## config.mk

```make
export PLATFORM = asap7
export DESIGN_NAME = stereo_fade_controller_flat
export DESIGN_NICKNAME = d
export VERILOG_FILES = /design/src/rtl/stereo_fade_controller_pkg.sv /design/src/rtl/stereo_fade_controller_if.sv /design/src/rtl/stereo_gain_scaler.sv /design/src/rtl/stereo_fade_controller.sv /design/src/flat_wrapper.sv
export SDC_FILE = /design/constraint.sdc
export NUM_CORES = 1
export LEC_CHECK = 0
export ABC_AREA = 1
export BUFFER_PORTS_ARGS = -buffer_cell BUFx2_ASAP7_75t_R
export CAP_MARGIN = 20
export CORE_MARGIN = 2
export CORE_UTILIZATION = 55
export CORNER = WC
export DETAILED_ROUTE_END_ITERATION = 7
export PLACE_DENSITY = 0.75
export SKIP_LAST_GASP = 1
export SLEW_MARGIN = 20
export SYNTH_ARGS = -nofsm -noshare
export SYNTH_HDL_FRONTEND = slang
export SYNTH_SLANG_ARGS = --single-unit
```

## constraint.sdc

```tcl
# times in ps, capacitances in fF
create_clock -name clk -period 1670 [get_ports clk]
set_input_delay 334 -clock clk [delete_from_list [all_inputs] [get_ports clk]]
set_output_delay 334 -clock clk [all_outputs]
set_load 1 [all_outputs]
```

## src/rtl/stereo_fade_controller_pkg.sv

```systemverilog
// rtl/stereo_fade_controller_pkg.sv - shared mode constants, FSM encoding and gain helpers
package stereo_pkg;

  localparam logic [1:0] AURAL_BOTH  = 2'b11;
  localparam logic [1:0] AURAL_LEFT  = 2'b10;
  localparam logic [1:0] AURAL_RIGHT = 2'b01;
  localparam logic [1:0] AURAL_MUTE  = 2'b00;

  typedef enum logic {
    STEADY  = 1'b0,
    RAMPING = 1'b1
  } fade_state_t;

  localparam int DEFAULT_SAMPLE_WIDTH = 16;
  localparam int DEFAULT_GAIN_BITS    = 6;

  function automatic int unity_gain(input int gain_bits);
    return 1 << (gain_bits - 1);
  endfunction

endpackage

```

## src/rtl/stereo_fade_controller_if.sv

```systemverilog
// rtl/stereo_fade_controller_if.sv - sample in / scaled stereo out stream bundle
interface stereo_fade_controller_if #(
  parameter int SAMPLE_WIDTH = 16
);
  logic                           sample_valid;
  logic signed [SAMPLE_WIDTH-1:0] sample_in;
  logic signed [SAMPLE_WIDTH-1:0] left_out;
  logic signed [SAMPLE_WIDTH-1:0] right_out;
  logic                           out_valid;

  modport master (
    output sample_valid, sample_in,
    input  left_out, right_out, out_valid
  );

  modport slave (
    input  sample_valid, sample_in,
    output left_out, right_out, out_valid
  );
endinterface

```

## src/rtl/stereo_gain_scaler.sv

```systemverilog
// rtl/stereo_gain_scaler.sv - combinational signed sample x unsigned gain, rescaled to unity
module stereo_gain_scaler #(
  parameter int SAMPLE_WIDTH = 16,
  parameter int GAIN_BITS    = 6
) (
  input  logic signed [SAMPLE_WIDTH-1:0] sample,
  input  logic        [GAIN_BITS-1:0]    gain,
  output logic signed [SAMPLE_WIDTH-1:0] scaled
);
  localparam int PW = SAMPLE_WIDTH + GAIN_BITS + 1;

  logic signed [PW-1:0] sample_ext;
  logic signed [PW-1:0] gain_ext;
  logic signed [PW-1:0] product;

  assign sample_ext = PW'(sample);
  assign gain_ext   = $signed(PW'({1'b0, gain}));
  assign product    = sample_ext * gain_ext;
  // Gain never exceeds unity, so the shifted product always fits the sample width.
  assign scaled     = SAMPLE_WIDTH'(product >>> (GAIN_BITS - 1));
endmodule

```

## src/rtl/stereo_fade_controller.sv

```systemverilog
// rtl/stereo_fade_controller.sv - aural mode to per-channel gain ramps applied to a mono sample stream
module stereo_fade_controller
  import stereo_pkg::*;
#(
  parameter int SAMPLE_WIDTH = DEFAULT_SAMPLE_WIDTH,
  parameter int GAIN_BITS    = DEFAULT_GAIN_BITS,
  parameter int RAMP_STEP    = 1
) (
  input  logic                       clk,
  input  logic                       rst,
  input  logic [1:0]                 aural_state,
  stereo_fade_controller_if.slave    smp,
  output logic                       busy,
  output logic [GAIN_BITS-1:0]       left_gain,
  output logic [GAIN_BITS-1:0]       right_gain
);
  localparam logic [GAIN_BITS-1:0] UNITY = GAIN_BITS'(unity_gain(GAIN_BITS));
  localparam logic [GAIN_BITS-1:0] STEP  = GAIN_BITS'(RAMP_STEP);

  fade_state_t state_q, state_d;

  logic [GAIN_BITS-1:0]           left_tgt, right_tgt;
  logic [GAIN_BITS-1:0]           left_tgt_d, right_tgt_d;
  logic signed [SAMPLE_WIDTH-1:0] left_scaled, right_scaled;
  logic signed [SAMPLE_WIDTH-1:0] left_q, right_q;
  logic                           valid_q;
  logic                           at_target;

  // Move one step toward the target, landing exactly on it when closer than a step.
  function automatic logic [GAIN_BITS-1:0] step_toward(input logic [GAIN_BITS-1:0] g,
                                                      input logic [GAIN_BITS-1:0] t);
    if (g < t) return ((t - g) > STEP) ? g + STEP : t;
    else       return ((g - t) > STEP) ? g - STEP : t;
  endfunction

  always_comb begin
    left_tgt_d  = '0;
    right_tgt_d = '0;
    case (aural_state)
      AURAL_BOTH:  begin left_tgt_d = UNITY; right_tgt_d = UNITY; end
      AURAL_LEFT:  left_tgt_d  = UNITY;
      AURAL_RIGHT: right_tgt_d = UNITY;
      AURAL_MUTE:  ;
      default:     ;
    endcase
  end

  stereo_gain_scaler #(.SAMPLE_WIDTH(SAMPLE_WIDTH), .GAIN_BITS(GAIN_BITS)) u_left_scaler (
    .sample (smp.sample_in),
    .gain   (left_gain),
    .scaled (left_scaled)
  );

  stereo_gain_scaler #(.SAMPLE_WIDTH(SAMPLE_WIDTH), .GAIN_BITS(GAIN_BITS)) u_right_scaler (
    .sample (smp.sample_in),
    .gain   (right_gain),
    .scaled (right_scaled)
  );

  // Scaling reads the pre-update gain; stepping reads the previously registered target.
  always_ff @(posedge clk or negedge rst) begin
    if (!rst) begin
      left_tgt   <= UNITY;
      right_tgt  <= UNITY;
      left_gain  <= UNITY;
      right_gain <= UNITY;
      left_q     <= '0;
      right_q    <= '0;
      valid_q    <= 1'b0;
    end else begin
      left_tgt  <= left_tgt_d;
      right_tgt <= right_tgt_d;
      valid_q   <= smp.sample_valid;
      if (smp.sample_valid) begin
        left_gain  <= step_toward(left_gain, left_tgt);
        right_gain <= step_toward(right_gain, right_tgt);
        left_q     <= left_scaled;
        right_q    <= right_scaled;
      end
    end
  end

  assign smp.left_out  = left_q;
  assign smp.right_out = right_q;
  assign smp.out_valid = valid_q;

  assign at_target = (left_gain == left_tgt) && (right_gain == right_tgt);

  always_ff @(posedge clk or negedge rst) begin
    if (!rst) state_q <= STEADY;
    else      state_q <= state_d;
  end

  always_comb begin
    state_d = state_q;
    case (state_q)
      STEADY:  if (!at_target) state_d = RAMPING;
      RAMPING: if (at_target)  state_d = STEADY;
      default: state_d = STEADY;
    endcase
  end

  always_comb begin
    busy = (state_q == RAMPING);
  end
endmodule

```

## src/flat_wrapper.sv

```systemverilog
// flat-port wrapper written by rule: the top's interface ports become plain ports
module stereo_fade_controller_flat import stereo_pkg::*;
#(
  parameter int SAMPLE_WIDTH = DEFAULT_SAMPLE_WIDTH,
  parameter int GAIN_BITS    = DEFAULT_GAIN_BITS,
  parameter int RAMP_STEP    = 1
)
  (clk, rst, aural_state, busy, left_gain, right_gain, smp_sample_valid, smp_sample_in, smp_left_out, smp_right_out, smp_out_valid);
  stereo_fade_controller_if #(.SAMPLE_WIDTH(SAMPLE_WIDTH)) smp_i ();
  input  logic clk;
  input  logic rst;
  input  logic [1:0] aural_state;
  output logic busy;
  output logic [GAIN_BITS-1:0] left_gain;
  output logic [GAIN_BITS-1:0] right_gain;
  input wire logic [$bits(smp_i.sample_valid)-1:0] smp_sample_valid;
  input wire logic [$bits(smp_i.sample_in)-1:0] smp_sample_in;
  output wire logic [$bits(smp_i.left_out)-1:0] smp_left_out;
  output wire logic [$bits(smp_i.right_out)-1:0] smp_right_out;
  output wire logic [$bits(smp_i.out_valid)-1:0] smp_out_valid;
  assign smp_i.sample_valid = smp_sample_valid;
  assign smp_i.sample_in = smp_sample_in;
  assign smp_left_out = smp_i.left_out;
  assign smp_right_out = smp_i.right_out;
  assign smp_out_valid = smp_i.out_valid;
  stereo_fade_controller #(.SAMPLE_WIDTH(SAMPLE_WIDTH), .GAIN_BITS(GAIN_BITS), .RAMP_STEP(RAMP_STEP)) u_core (.clk(clk), .rst(rst), .aural_state(aural_state), .smp(smp_i), .busy(busy), .left_gain(left_gain), .right_gain(right_gain));
endmodule
```

# [Word level (Yosys, flattened, before mapping)]
# Index checks and enable logic that the tools add are counted.
[op_classes] add_sub_neg=8 mul=2 magnitude_cmp=6 n_eq_ne=5 n_mux=9 n_reduce_logical=3
[op_table] cell="6-bit two-way mux" n=8
[op_table] cell="16-bit by 7-bit multiplier with 21-bit output" n=2
[op_table] cell="6-bit by 1-bit greater-than comparator with 1-bit output (second input constant)" n=4
[op_table] cell="6-bit subtractor" n=4
[op_table] cell="6-bit by 1-bit adder with 6-bit output (second input constant)" n=2
[op_table] cell="6-bit equality test" n=2
[op_table] cell="6-bit < comparator" n=2
[op_table] cell="6-bit by 1-bit subtractor with 6-bit output (second input constant)" n=2
[op_table] cell="2-bit equality test (second input constant)" n=2
[op_table] cell="2-bit OR reduction" n=2
[op_table] cell="2-bit by 1-bit equality test with 1-bit output (second input constant)" n=1
[op_table] cell="1-bit logical AND" n=1
[op_table] cell="1-bit two-way mux" n=1
[totals] register_bits=58 wordCells=41

# [Longest topological paths before layout]
# Gate-level depths: netlist (run 1).
[logic_depth] depth_word=4 depth_mapped=25 depth_no_buf=24

# [Hierarchy]
# From an unflattened synthesis (run 1), not the netlist that was laid out.
[hier_totals] cells_unflattened=1164 area_unflattened_um2=131.730
[modules_own_cells] mod="stereo_gain_scaler at u_core.u_right_scaler" instances=1 cells_each=451 area_per_inst_um2=46.700 seq_area_each_um2=0.000
[modules_own_cells] mod="stereo_gain_scaler at u_core.u_left_scaler" instances=1 cells_each=441 area_per_inst_um2=45.971 seq_area_each_um2=0.000
[modules_own_cells] mod="stereo_fade_controller" instances=1 cells_each=272 area_per_inst_um2=39.060 seq_area_each_um2=18.196

# [Worst setup path after synthesis (run 1)]
# Ideal clock, no wire load.
[synth_timing] path_type="input to register" from="in smp_sample_in[3]" to="reg u_core.left_q[15], in the netlist u_core.smp.left_out[15]" setup_ps=37.4 arrival_time_ps=1243.3 t_required_ps=1632.6 path_slack_ps=389.3 stages=24 path_cell_list="INVx1 -> BUFx2 -> NOR2x1 -> FAx1 -> INVx1 -> XOR2x2 -> FAx1 -> INVx1 -> FAx1 -> INVx1 -> FAx1 -> MAJx2 -> MAJx2 -> INVx1 -> AOI21x1 -> NOR2x1 -> INVx1 -> AOI22x1 -> AO21x1 -> AOI221x1 -> OAI21x1 -> AOI21x1 -> XOR2x1 -> AOI21x1"
[synth_between] elab_chain_len=1
[synth_rtl] element="start, declared" line="flat_wrapper.sv:17" source="input wire logic [$bits(smp_i.sample_in)-1:0] smp_sample_in;"
[synth_rtl] element="16-bit by 7-bit multiplier with 21-bit output" line="stereo_gain_scaler.sv:18" source="assign product = sample_ext * gain_ext;"
[synth_rtl] element="end signal, assigned" line="stereo_fade_controller.sv:77" source="left_q <= left_scaled;"
[synth_rtl] element="end, declared" line="stereo_fade_controller.sv:25" source="logic signed [SAMPLE_WIDTH-1:0] left_q, right_q;"
# No other way between the ends.
# A chain may end at the register's enable or synchronous reset.

# [Worst setup path after layout (run 1)]
[layout_timing] from="in smp_sample_in[3]" to="reg u_core.right_q[15], in the netlist u_core.smp.right_out[15]"
[layout_between] elab_chain_len=1
[layout_rtl] element="16-bit by 7-bit multiplier with 21-bit output" line="stereo_gain_scaler.sv:18"
[layout_rtl] element="end signal, assigned" line="stereo_fade_controller.sv:78" source="right_q <= right_scaled;"
[layout_rtl] element="end, declared" line="stereo_fade_controller.sv:25"
# No other way between the ends.

==> metrics, run 1 <==
Slew headroom=between 20% and 30%; nets=1,381; setup TNS=0 ps; Reg area=18.20 um^2; die footprint=between 300 and 400 um^2; clk buf depth=2; total global routing overflow=0; most instantiated cells after synthesis=INVx1, NOR2x1, FAx1, XOR2x2, NAND2x1; share of layout cells above drive strength 1=between 20% and 30%; Area contributors post-synth=FAx1, NOR2x1, DFFASRHQNx1, XOR2x2, INVx1; sequential fraction of the synthesis area=roughly 14%; fill count=approximately 1,400; ANT cells=0; DR iter-0 viols=255; largest net degree at the start of global routing=a little over 40; Final Setup Violations=0; synth warn=1; Worst EP arrival=1395 ps; cts hold-fix bufs=0; PortBufs=66; Core Util, Final=between 50% and 60%; routed wl M4=approximately 220 um; #FFs+latches synth=48; syn avg cell area=about 0.11 um^2; CP Max Fanout=12; number of H-tree levels=2; Die H=about 19 um; CTS Root Cell=BUFx4; TritonCTS clock tree=built; IO Pins=67; Synth area leader=FAx1; starting density of the core=a little under three fifths; Async SR Flop Fraction=100.0%; Hold Path Sink=u_core.smp.left_out[9]; slew at the pin closest to its max-slew limit=about 240 ps; crit share post-route=between 80% and 90%; vias in the first global route=around 8,300; first-pass GRT wire length=just over 4000 um; CP Launch Type=input pin; number of routed nets with antenna violations=0; top-count cell post-synth=INVx1; Critical Path Start=smp_sample_in[3]; Residual DRC=0; GP Congestion=approximately 0.57; Top FF cell, synth=DFFASRHQNx1; clock slew at reported path FFs=between 40 and 50 ps; M2 wire length=930 um; mean number of vias per cell=~6.5; reg2reg end=u_core.smp.left_out[15]; post-synth cell types=between 40 and 50; final worst path period need=1337 ps; core box area=roughly 230 um^2; post-DR wirelength/cell=1.755 um; unrepaired setup endpoints after global routing=false; Yosys top cell area share=between 15 and 20%; Chip Width=19.48 um; Crit Path Category=input pin to flop; worst hold-check path type=flop to flop; Cells after Synth=around 1,200; total wire length=2397 um; hold_sp=u_core.smp.left_out[9]; Slew Limit Fails=0; Worst Reg2Reg Path Length in Cells=21; FP Rows=56; synthesis-to-finish area growth=5.729%; reg2reg start=u_core.left_gain[5]; WL M3=~1200 um; Max-cap violations=0; drt pass-1 iters=4; later-pin clock latency in the skew report=90 ps; R2R setup slack=469 ps; Fmax=between 700 and 800 MHz; final hold violation count=0; hold-critical path depth=1; multi-input logic area=slightly below 100 um^2; Clock Sinks=48; Post-Syn Area=131.8 um^2; outcome=completed; CP Capture Type=flop; CP Data Required Time=~1700 ps; CTS Buf Count=5; hpwl dp=roughly 2000 um; Total GRT Usage=~7.8%; post-CTS sizing=0; Post-CTS Setup Inserts=0; Fin Clk Skew=between 7 and 8 ps; routed vias=~9,000
routing by layer:
metal	vias up	track usage, %	part of all wire [%]
M7	-	0	0
M6	0	0	0
M5	0	1.892	3.2
M4	52	1.579	9.3
M3	449	15.62	49
M2	4998	19.01	39
M1	3377	-	-
worst max path at each step:
stage / slack, ps / end / cells past startpoint
CTS: 336 / u_core.smp.right_out[15] / 22
global placement: 259 / u_core.smp.right_out[15] / 22
finish: 333 / u_core.smp.right_out[15] / 22
floorplan: 389 / u_core.smp.left_out[15] / 24
detailed placement: 239 / u_core.smp.right_out[15] / 22
global route: 285 / u_core.smp.right_out[15] / 22
sequential cells by signal, indices dropped and copies added, names as in the netlist:
name and count:
u_core.left_gain 6, u_core.left_tgt 1, u_core.right_gain 6, u_core.smp.left_out 16
u_core.smp.right_out 16, u_core.right_tgt 1, u_core.smp.out_valid 1, u_core.busy 1
final cells by class:
| class | count | area share (%) |
|---|---|---|
| Multi-Input combinational cell | 818 | 69.99 |
| Sequential cell | 48 | 13.05 |
| Inverter | 254 | 8.389 |
| Timing Repair Buffer | 78 | 4.090 |
| Tap cell | 112 | 2.343 |
| Tie cell | 48 | 1.506 |
| Clock buffer | 6 | 0.5126 |
| Clock inverter | 2 | 0.1151 |
cell families (layout without fill, tap and decap cells):
kind of cell / after synthesis / in the layout / synth area share (%)
adder cells (fa/ha/maj): 116 / 116 / 17.46
flip-flops: 48 / 48 / 13.80
AND/OR/NAND/NOR: 397 / 397 / 26.93
XOR/XNOR: 117 / 117 / 14.36
buffers and inverters: 303 / 340 / 12.17
other: 1 / 48 / 0.03318
AO/OA/AOI/OAI: 188 / 188 / 15.25
placed cells by master (no fill, tap or decap), drive strengths merged, types with 16 or more instances in the layout:
cell         n
XNOR2       19
NOR2       237
DFFASRHQN   48
AOI21       36
AND2        38
AO21        68
FA         107
AND3        16
NAND2       85
BUF         84
TIEHI       48
OAI21       31
XOR2        98
OA21        23
INV        256
metrics by stage:
step	cell area (um^2)	hold slack [ps]	std cells	worst slack, ps
floorplan	133.9	79.67	1217	389.3
global placement	138.5	84.02	1358	259.1
detailed placement	138.5	84.17	1358	238.6
CTS	139.4	83.62	1366	336.3
global route	139.4	85.60	1366	285.1
finish	139.4	83.59	1366	333.4
critical path, stage by stage:
cell and delay [ps]:
BUFx2 23, INVx1 97, NOR2x1 105, INVx2 51, OAI21x1 36, AOI21x1 45
FAx1 74, INVx1 31, FAx1 93, INVx1 56, FAx1 58, OA21x2 50
MAJx2 44, NOR2x1 17, INVx1 18, AOI22x1 32, AND3x1 65, AOI21x1 24
AO21x1 36, MAJx2 40, XOR2x2 42, AOI21x1 17
Power of run 1 is left out: the tool's default activity adds up to more than one toggle a clock period on the data nets, which glitch-free logic cannot reach.
==> run 2: changes to the inputs <==
--- a/config.mk
+++ b/config.mk
@@ -5,14 +5,14 @@
 export SDC_FILE = /design/constraint.sdc
 export NUM_CORES = 1
 export LEC_CHECK = 0
-export ABC_AREA = 1
+export ABC_AREA = 0
 export BUFFER_PORTS_ARGS = -buffer_cell BUFx2_ASAP7_75t_R
 export CAP_MARGIN = 20
 export CORE_MARGIN = 2
 export CORE_UTILIZATION = 55
 export CORNER = WC
 export DETAILED_ROUTE_END_ITERATION = 7
-export PLACE_DENSITY = 0.75
+export PLACE_DENSITY = 0.78
 export SKIP_LAST_GASP = 1
 export SLEW_MARGIN = 20
 export SYNTH_ARGS = -nofsm -noshare
==> constraint.sdc (replaced) <==
# times in ps, capacitances in fF
create_clock -name clk -period 1190 [get_ports clk]
set_input_delay 238 -clock clk [delete_from_list [all_inputs] [get_ports clk]]
set_output_delay 238 -clock clk [all_outputs]
set_load 1 [all_outputs]
==> run 2 against run 1 <==
- the run now ends with setup timing unresolved
- cell area is 11% higher
- global-route usage rose by 1.0 points
- clock skew shrank 1.6 ps
- worst hold slack improved by 2.1 ps
- largest cell class unchanged
- non-clock buffer count up 171
- critical endpoint is now u_core.smp.left_out[15]
==> metrics, run 2 <==
reg2reg start=u_core.left_gain[1]; clk buf depth=2; Final Setup Violations=2; Slew headroom=a little over a quarter; Die H=19.67 um; nets=roughly 1,500; Clock Sinks=between 40 and 50; final hold violation count=0; unrepaired setup endpoints after global routing=true; number of routed nets with antenna violations=0; Fin Clk Skew=5.624 ps; Yosys top cell area share=~16%; CTS Root Cell=BUFx4; Top FF cell, synth=DFFASRHQNx1; Max-cap violations=0; vias in the first global route=slightly below 10,000; hold-critical path depth=1; drt pass-1 iters=4; hpwl dp=around 2300 um; worst hold-check path type=flop to flop; share of layout cells above drive strength 1=a little under half; post-DR wirelength/cell=between 1.5 and 2 um; CP Capture Type=flop; CTS Buf Count=5; number of H-tree levels=2; IO Pins=67; later-pin clock latency in the skew report=between 80 and 90 ps; Post-Syn Area=135.0 um^2; FP Rows=57; synth warn=1; Worst EP arrival=1271 ps; syn avg cell area=~0.11 um^2; CP Max Fanout=4; total global routing overflow=0; Setup WS post-layout=-18.85 ps; Area contributors post-synth=FAx1, DFFASRHQNx1, AND2x2, XNOR2x2, INVx1; top-count cell post-synth=INVx1; Cells after Synth=between 1,000 and 1,500; commonest non-fill, non-tap cell in the layout=BUFx2; Fmax=around 830 MHz; failing checks=setup timing; crit share post-route=101.6%; non-filler cells, final=1,526; Chip Width=19.67 um; largest net degree at the start of global routing=36; CP Launch Type=input pin; clock slew at reported path FFs=roughly 47 ps; die footprint=386.9 um^2; post-synth cell types=between 40 and 50; Async SR Flop Fraction=100.0%; outcome=complete, but fails checks; routed vias=between 10,000 and 15,000; mean number of vias per cell=just under 7; TritonCTS clock tree=built; placed cell count=1,508; setup TNS=-30.49 ps; final worst path period need=roughly 1200 ps; DR iter-0 viols=roughly 320; GP Congestion=about 0.60; worst slack at placement=-143.5 ps; ANT cells=0; final hold slack=between 80 and 90 ps; Residual DRC=0; reg2reg end=u_core.smp.left_out[15]; Total GRT Usage=between 8 and 9%; total wire length=2790 um; Worst Reg2Reg Path Length in Cells=23; PortBufs=66; Hold Path Sink=u_core.smp.left_out[4]; #FFs+latches synth=48; hold_sp=u_core.smp.left_out[4]; slew at the pin closest to its max-slew limit=~230 ps; CP Data Required Time=1252 ps; R2R setup slack=6 ps; Synth area leader=FAx1; Crit Path Category=input pin to flop; core box area=roughly 240 um^2; most instantiated cells after synthesis=INVx1, AND2x2, FAx1, NAND2x1, XNOR2x2; Slew Limit Fails=0; first-pass GRT wire length=between 4000 and 5000 um; starting density of the core=between 50% and 60%; most frequent cells in the layout=BUFx2, INVx1, AND2x2, FAx1, NAND2x1; sequential fraction of the synthesis area=between 10% and 20%; synthesis-to-finish area growth=15.01%
[run 2: cell types whose count changed after synthesis, sizes merged, moves of 26 or more]
cell   change
NOR2     -213
AND2     +113
XOR2      -65
XNOR2     +63
AND3      +39
OA21      +30
AOI21     -28
INV       -28
OA211     +27
BUF       +26
MAJ       +26
[run 2: layer usage]
layer  GRT usage, %  wire (um)  vias to the layer above
M1                -          -                     3912
M2            20.60        963                     5749
M3            18.92       1455                      629
M4            1.965        327                       55
M5            1.246         43                        0
M6                0          0                        0
M7                0          0                        -
[run 2: kinds of logic after synthesis]
group | synth area share (%)
AO/OA/AOI/OAI | 16.29
XOR/XNOR | 13.68
adder cells (fa/ha/maj) | 19.57
buffers and inverters | 11.73
flip-flops | 13.47
other | 0.03239
AND/OR/NAND/NOR | 25.22
[run 2: timing repair]
action | CTS | global route
resized for setup | 26 | 1
pin swaps | 27 | 20
hold buffers | 0 | 0
endpoints found under the setup margin | 3 | 4
setup buffers | 6 | 4
[run 2: worst max-delay path, stage by stage]
cell	delay, ps
BUFx12f	21
AND2x4	27
XOR2x2	49
XNOR2x2	55
XNOR2x2	43
XNOR2x2	48
FAx1	73
INVx1	29
OR5x1	72
NAND3x1	43
FAx1	45
MAJx2	54
OA21x2	38
AO21x1	37
OA21x2	42
OR5x1	69
AND5x1	38
MAJx2	42
MAJx2	45
MAJx2	44
MAJx2	43
XNOR2x2	44
OA21x2	29
[run 2: how the worst max path moves through the flow]
stage | to | from | slack (ps) | cells after the start
global route | u_core.smp.left_out[15] | smp_sample_in[2] | -42 | 23
global placement | u_core.smp.left_out[15] | smp_sample_in[2] | -126 | 23
finish | u_core.smp.left_out[15] | smp_sample_in[2] | -19 | 23
detailed placement | u_core.smp.left_out[15] | smp_sample_in[2] | -143 | 23
floorplan | u_core.smp.left_out[15] | smp_sample_in[2] | -172 | 23
CTS | u_core.smp.left_out[15] | smp_sample_in[2] | -25 | 23
[run 2: final cells by class]
cell class / instances / area (um^2)
Multi-Input combinational cell: 833 / 101.3
Fill cell: 1304 / 84.87
Timing Repair Buffer: 249 / 19.48
Sequential cell: 48 / 18.20
Inverter: 226 / 10.10
Tap cell: 114 / 3.324
Tie cell: 48 / 2.100
Clock buffer: 7 / 0.7582
Clock inverter: 1 / 0.08748
[run 2: per-stage QoR]
stage / util, % / area, um^2
3_5_place_dp: 63.58 / 152.7
6_report: 64.66 / 155.3
5_1_grt: 64.66 / 155.3
4_1_cts: 64.52 / 155.0
3_3_place_gp: 63.58 / 152.7
2_1_floorplan: - / 137.9
Power of run 2 is left out for the same reason.
==> run 3: changes to the inputs <==
--- a/config.mk
+++ b/config.mk
@@ -12,7 +12,7 @@
 export CORE_UTILIZATION = 55
 export CORNER = WC
 export DETAILED_ROUTE_END_ITERATION = 7
-export PLACE_DENSITY = 0.78
+export PLACE_DENSITY_LB_ADDON = 0.05
 export SKIP_LAST_GASP = 1
 export SLEW_MARGIN = 20
 export SYNTH_ARGS = -nofsm -noshare
==> run 3 against run 2 <==
- the flow still finishes with violations (setup timing)
- wire length up 3.0%
- worst hold slack lost 0.38 ps
- via count is 0.28% higher
- register-to-register slack got worse by 17 ps
- fmax is 0.28% lower
- critical endpoint unchanged
- largest cell class unchanged
==> metrics, run 3 (synthesized netlist as in run 2, its figures left out) <==
outcome=complete, but fails checks; failing checks=setup timing; clock slew at reported path FFs=approximately 46 ps; ANT cells=0; final hold violation count=0; Slew headroom=roughly two fifths; Clock Sinks=48; Crit Path Category=input pin to flop; Chip Width=between 15 and 20 um; routed vias=10,374; crit share post-route=101.9%; Fin Clk Skew=7.663 ps; crit-path cells=BUFx2 -> AND2x2 -> XOR2x2 -> XNOR2x2 -> XNOR2x2 -> XNOR2x2 -> FAx1 -> INVx1 -> OR5x1 -> NAND3x1 -> FAx1 -> MAJx2 -> OA21x2 -> AO21x1 -> OA21x2 -> OR5x1 -> AND5x1 -> MAJx2 -> MAJx2 -> MAJx2 -> MAJx2 -> XNOR2x2 -> OA21x2; DR iter-0 viols=roughly 280; hpwl dp=~2400 um; Critical-path top delay cell=OR5x1; Reg area=18.20 um^2; later-pin clock latency in the skew report=slightly above 90 ps; GP Congestion=roughly 0.58; share of layout cells above drive strength 1=a little under half; unrepaired setup endpoints after global routing=true; mean number of vias per cell=between 6 and 7; FP Rows=57; die footprint=just under 400 um^2; CP Max Fanout=3; synthesis-to-finish area growth=15.28%; largest net degree at the start of global routing=29; IO Pins=between 60 and 70; drt pass-1 iters=4; Die H=roughly 20 um; total wire length=between 2000 and 3000 um; worst hold-check path type=flop to flop; vias in the first global route=around 9,500; CP Data Required Time=between 1000 and 1500 ps; Core Util, Final=between 60% and 70%; final worst path period need=between 1000 and 1500 ps; design area=~160 um^2; TritonCTS clock tree=built; Placement Cell Area=roughly 150 um^2; CTS Buf Count=5; commonest non-fill, non-tap cell in the layout=BUFx2; starting density of the core=56.23%; Fmax=between 800 and 900 MHz; Final Setup Violations=2; first-pass GRT wire length=roughly 4700 um; fill count=1,477; Max-cap violations=0; non-filler cells, final=around 1,500; Worst path max stage delay=around 73 ps; slew at the pin closest to its max-slew limit=194.6 ps; most frequent cells in the layout=BUFx2, INVx1, AND2x2, FAx1, NAND2x1; PortBufs=between 60 and 70; CP Capture Type=flop; Residual DRC=0; core box area=between 200 and 250 um^2; CP Launch Type=input pin; Total GRT Usage=around 9%; final hold slack=around 85 ps; Setup WS post-layout=-22.19 ps; cell mode on critical path=MAJx2; number of H-tree levels=2; total global routing overflow=0; number of routed nets with antenna violations=0; placed cell count=1,517; CTS Root Cell=BUFx4; multi-input logic area=slightly above 100 um^2; Slew Limit Fails=0; Worst EP arrival=1279 ps; cts hold-fix bufs=0; post-DR wirelength/cell=about 1.9 um; nets=1,547; clk buf depth=2
-- run 3: changes by cell type in the layout (fill, tap and decap cells not counted), sizes merged --
| cell | previous run | this run |
|---|---|---|
| BUF | 256 | 263 |
| INV | 227 | 228 |
-- run 3: per-stage QoR --
stage	setup TNS (ps)	setup slack [ps]
3_3_place_gp	-602.7	-125.5
4_1_cts	-44.35	-29.19
2_1_floorplan	-457.9	-172.4
5_1_grt	-125.9	-59.37
6_report	-41.74	-22.19
3_5_place_dp	-643.5	-132.6
-- run 3: cell type report --
cell class / count / area share, %
Clock buffer: 6 / 0.4589
Inverter: 226 / 6.462
Multi-Input combinational cell: 833 / 64.93
Tie cell: 48 / 1.349
Tap cell: 114 / 2.135
Timing Repair Buffer: 257 / 12.87
Sequential cell: 48 / 11.69
Clock inverter: 2 / 0.1030
-- run 3: critical path: cells and delay by family --
| kind | cells | cell delay (ps) |
|---|---|---|
| adders and majority gates | 7 | 348 |
| and+or+nand+nor | 5 | 254 |
| xor gates and xnor gates | 5 | 237 |
| AOI/OAI and AO/OA | 4 | 144 |
| buffers and inverters | 2 | 55 |
-- run 3: path summary, 6_finish.rpt --
kind                                        start                        to  slack [ps]  cells after the start
setup / recovery                 smp_sample_in[1]   u_core.smp.left_out[15]         -22                     23
max in group asynchronous                     rst    u_core.smp.left_out[9]         845                      2
hold reg to reg            u_core.smp.left_out[4]    u_core.smp.left_out[4]          85                      1
min in group asynchronous                     rst  u_core.smp.right_out[14]         167                      1
hold / removal             u_core.smp.left_out[4]    u_core.smp.left_out[4]          85                      1
setup reg to reg             u_core.right_gain[2]  u_core.smp.right_out[15]         -11                     22
-- run 3: what timing repair did --
item,in CTS,in global routing
resized for setup,1,8
setup endpoints to repair,2,6
pin swaps,6,11
setup buffers,4,5
-- run 3: routing by layer --
layer  share of wire (%)  track usage [%]  wire, um  vias up
M7                     0                0         0        -
M4                   9.1            1.674       262       52
M6                     0                0         0        0
M5                   1.6            1.236        47        0
M1                     -                -         -     3927
M2                    38            21.58      1090     5875
M3                    51            18.99      1473      520
Power of run 3 is left out for the same reason.
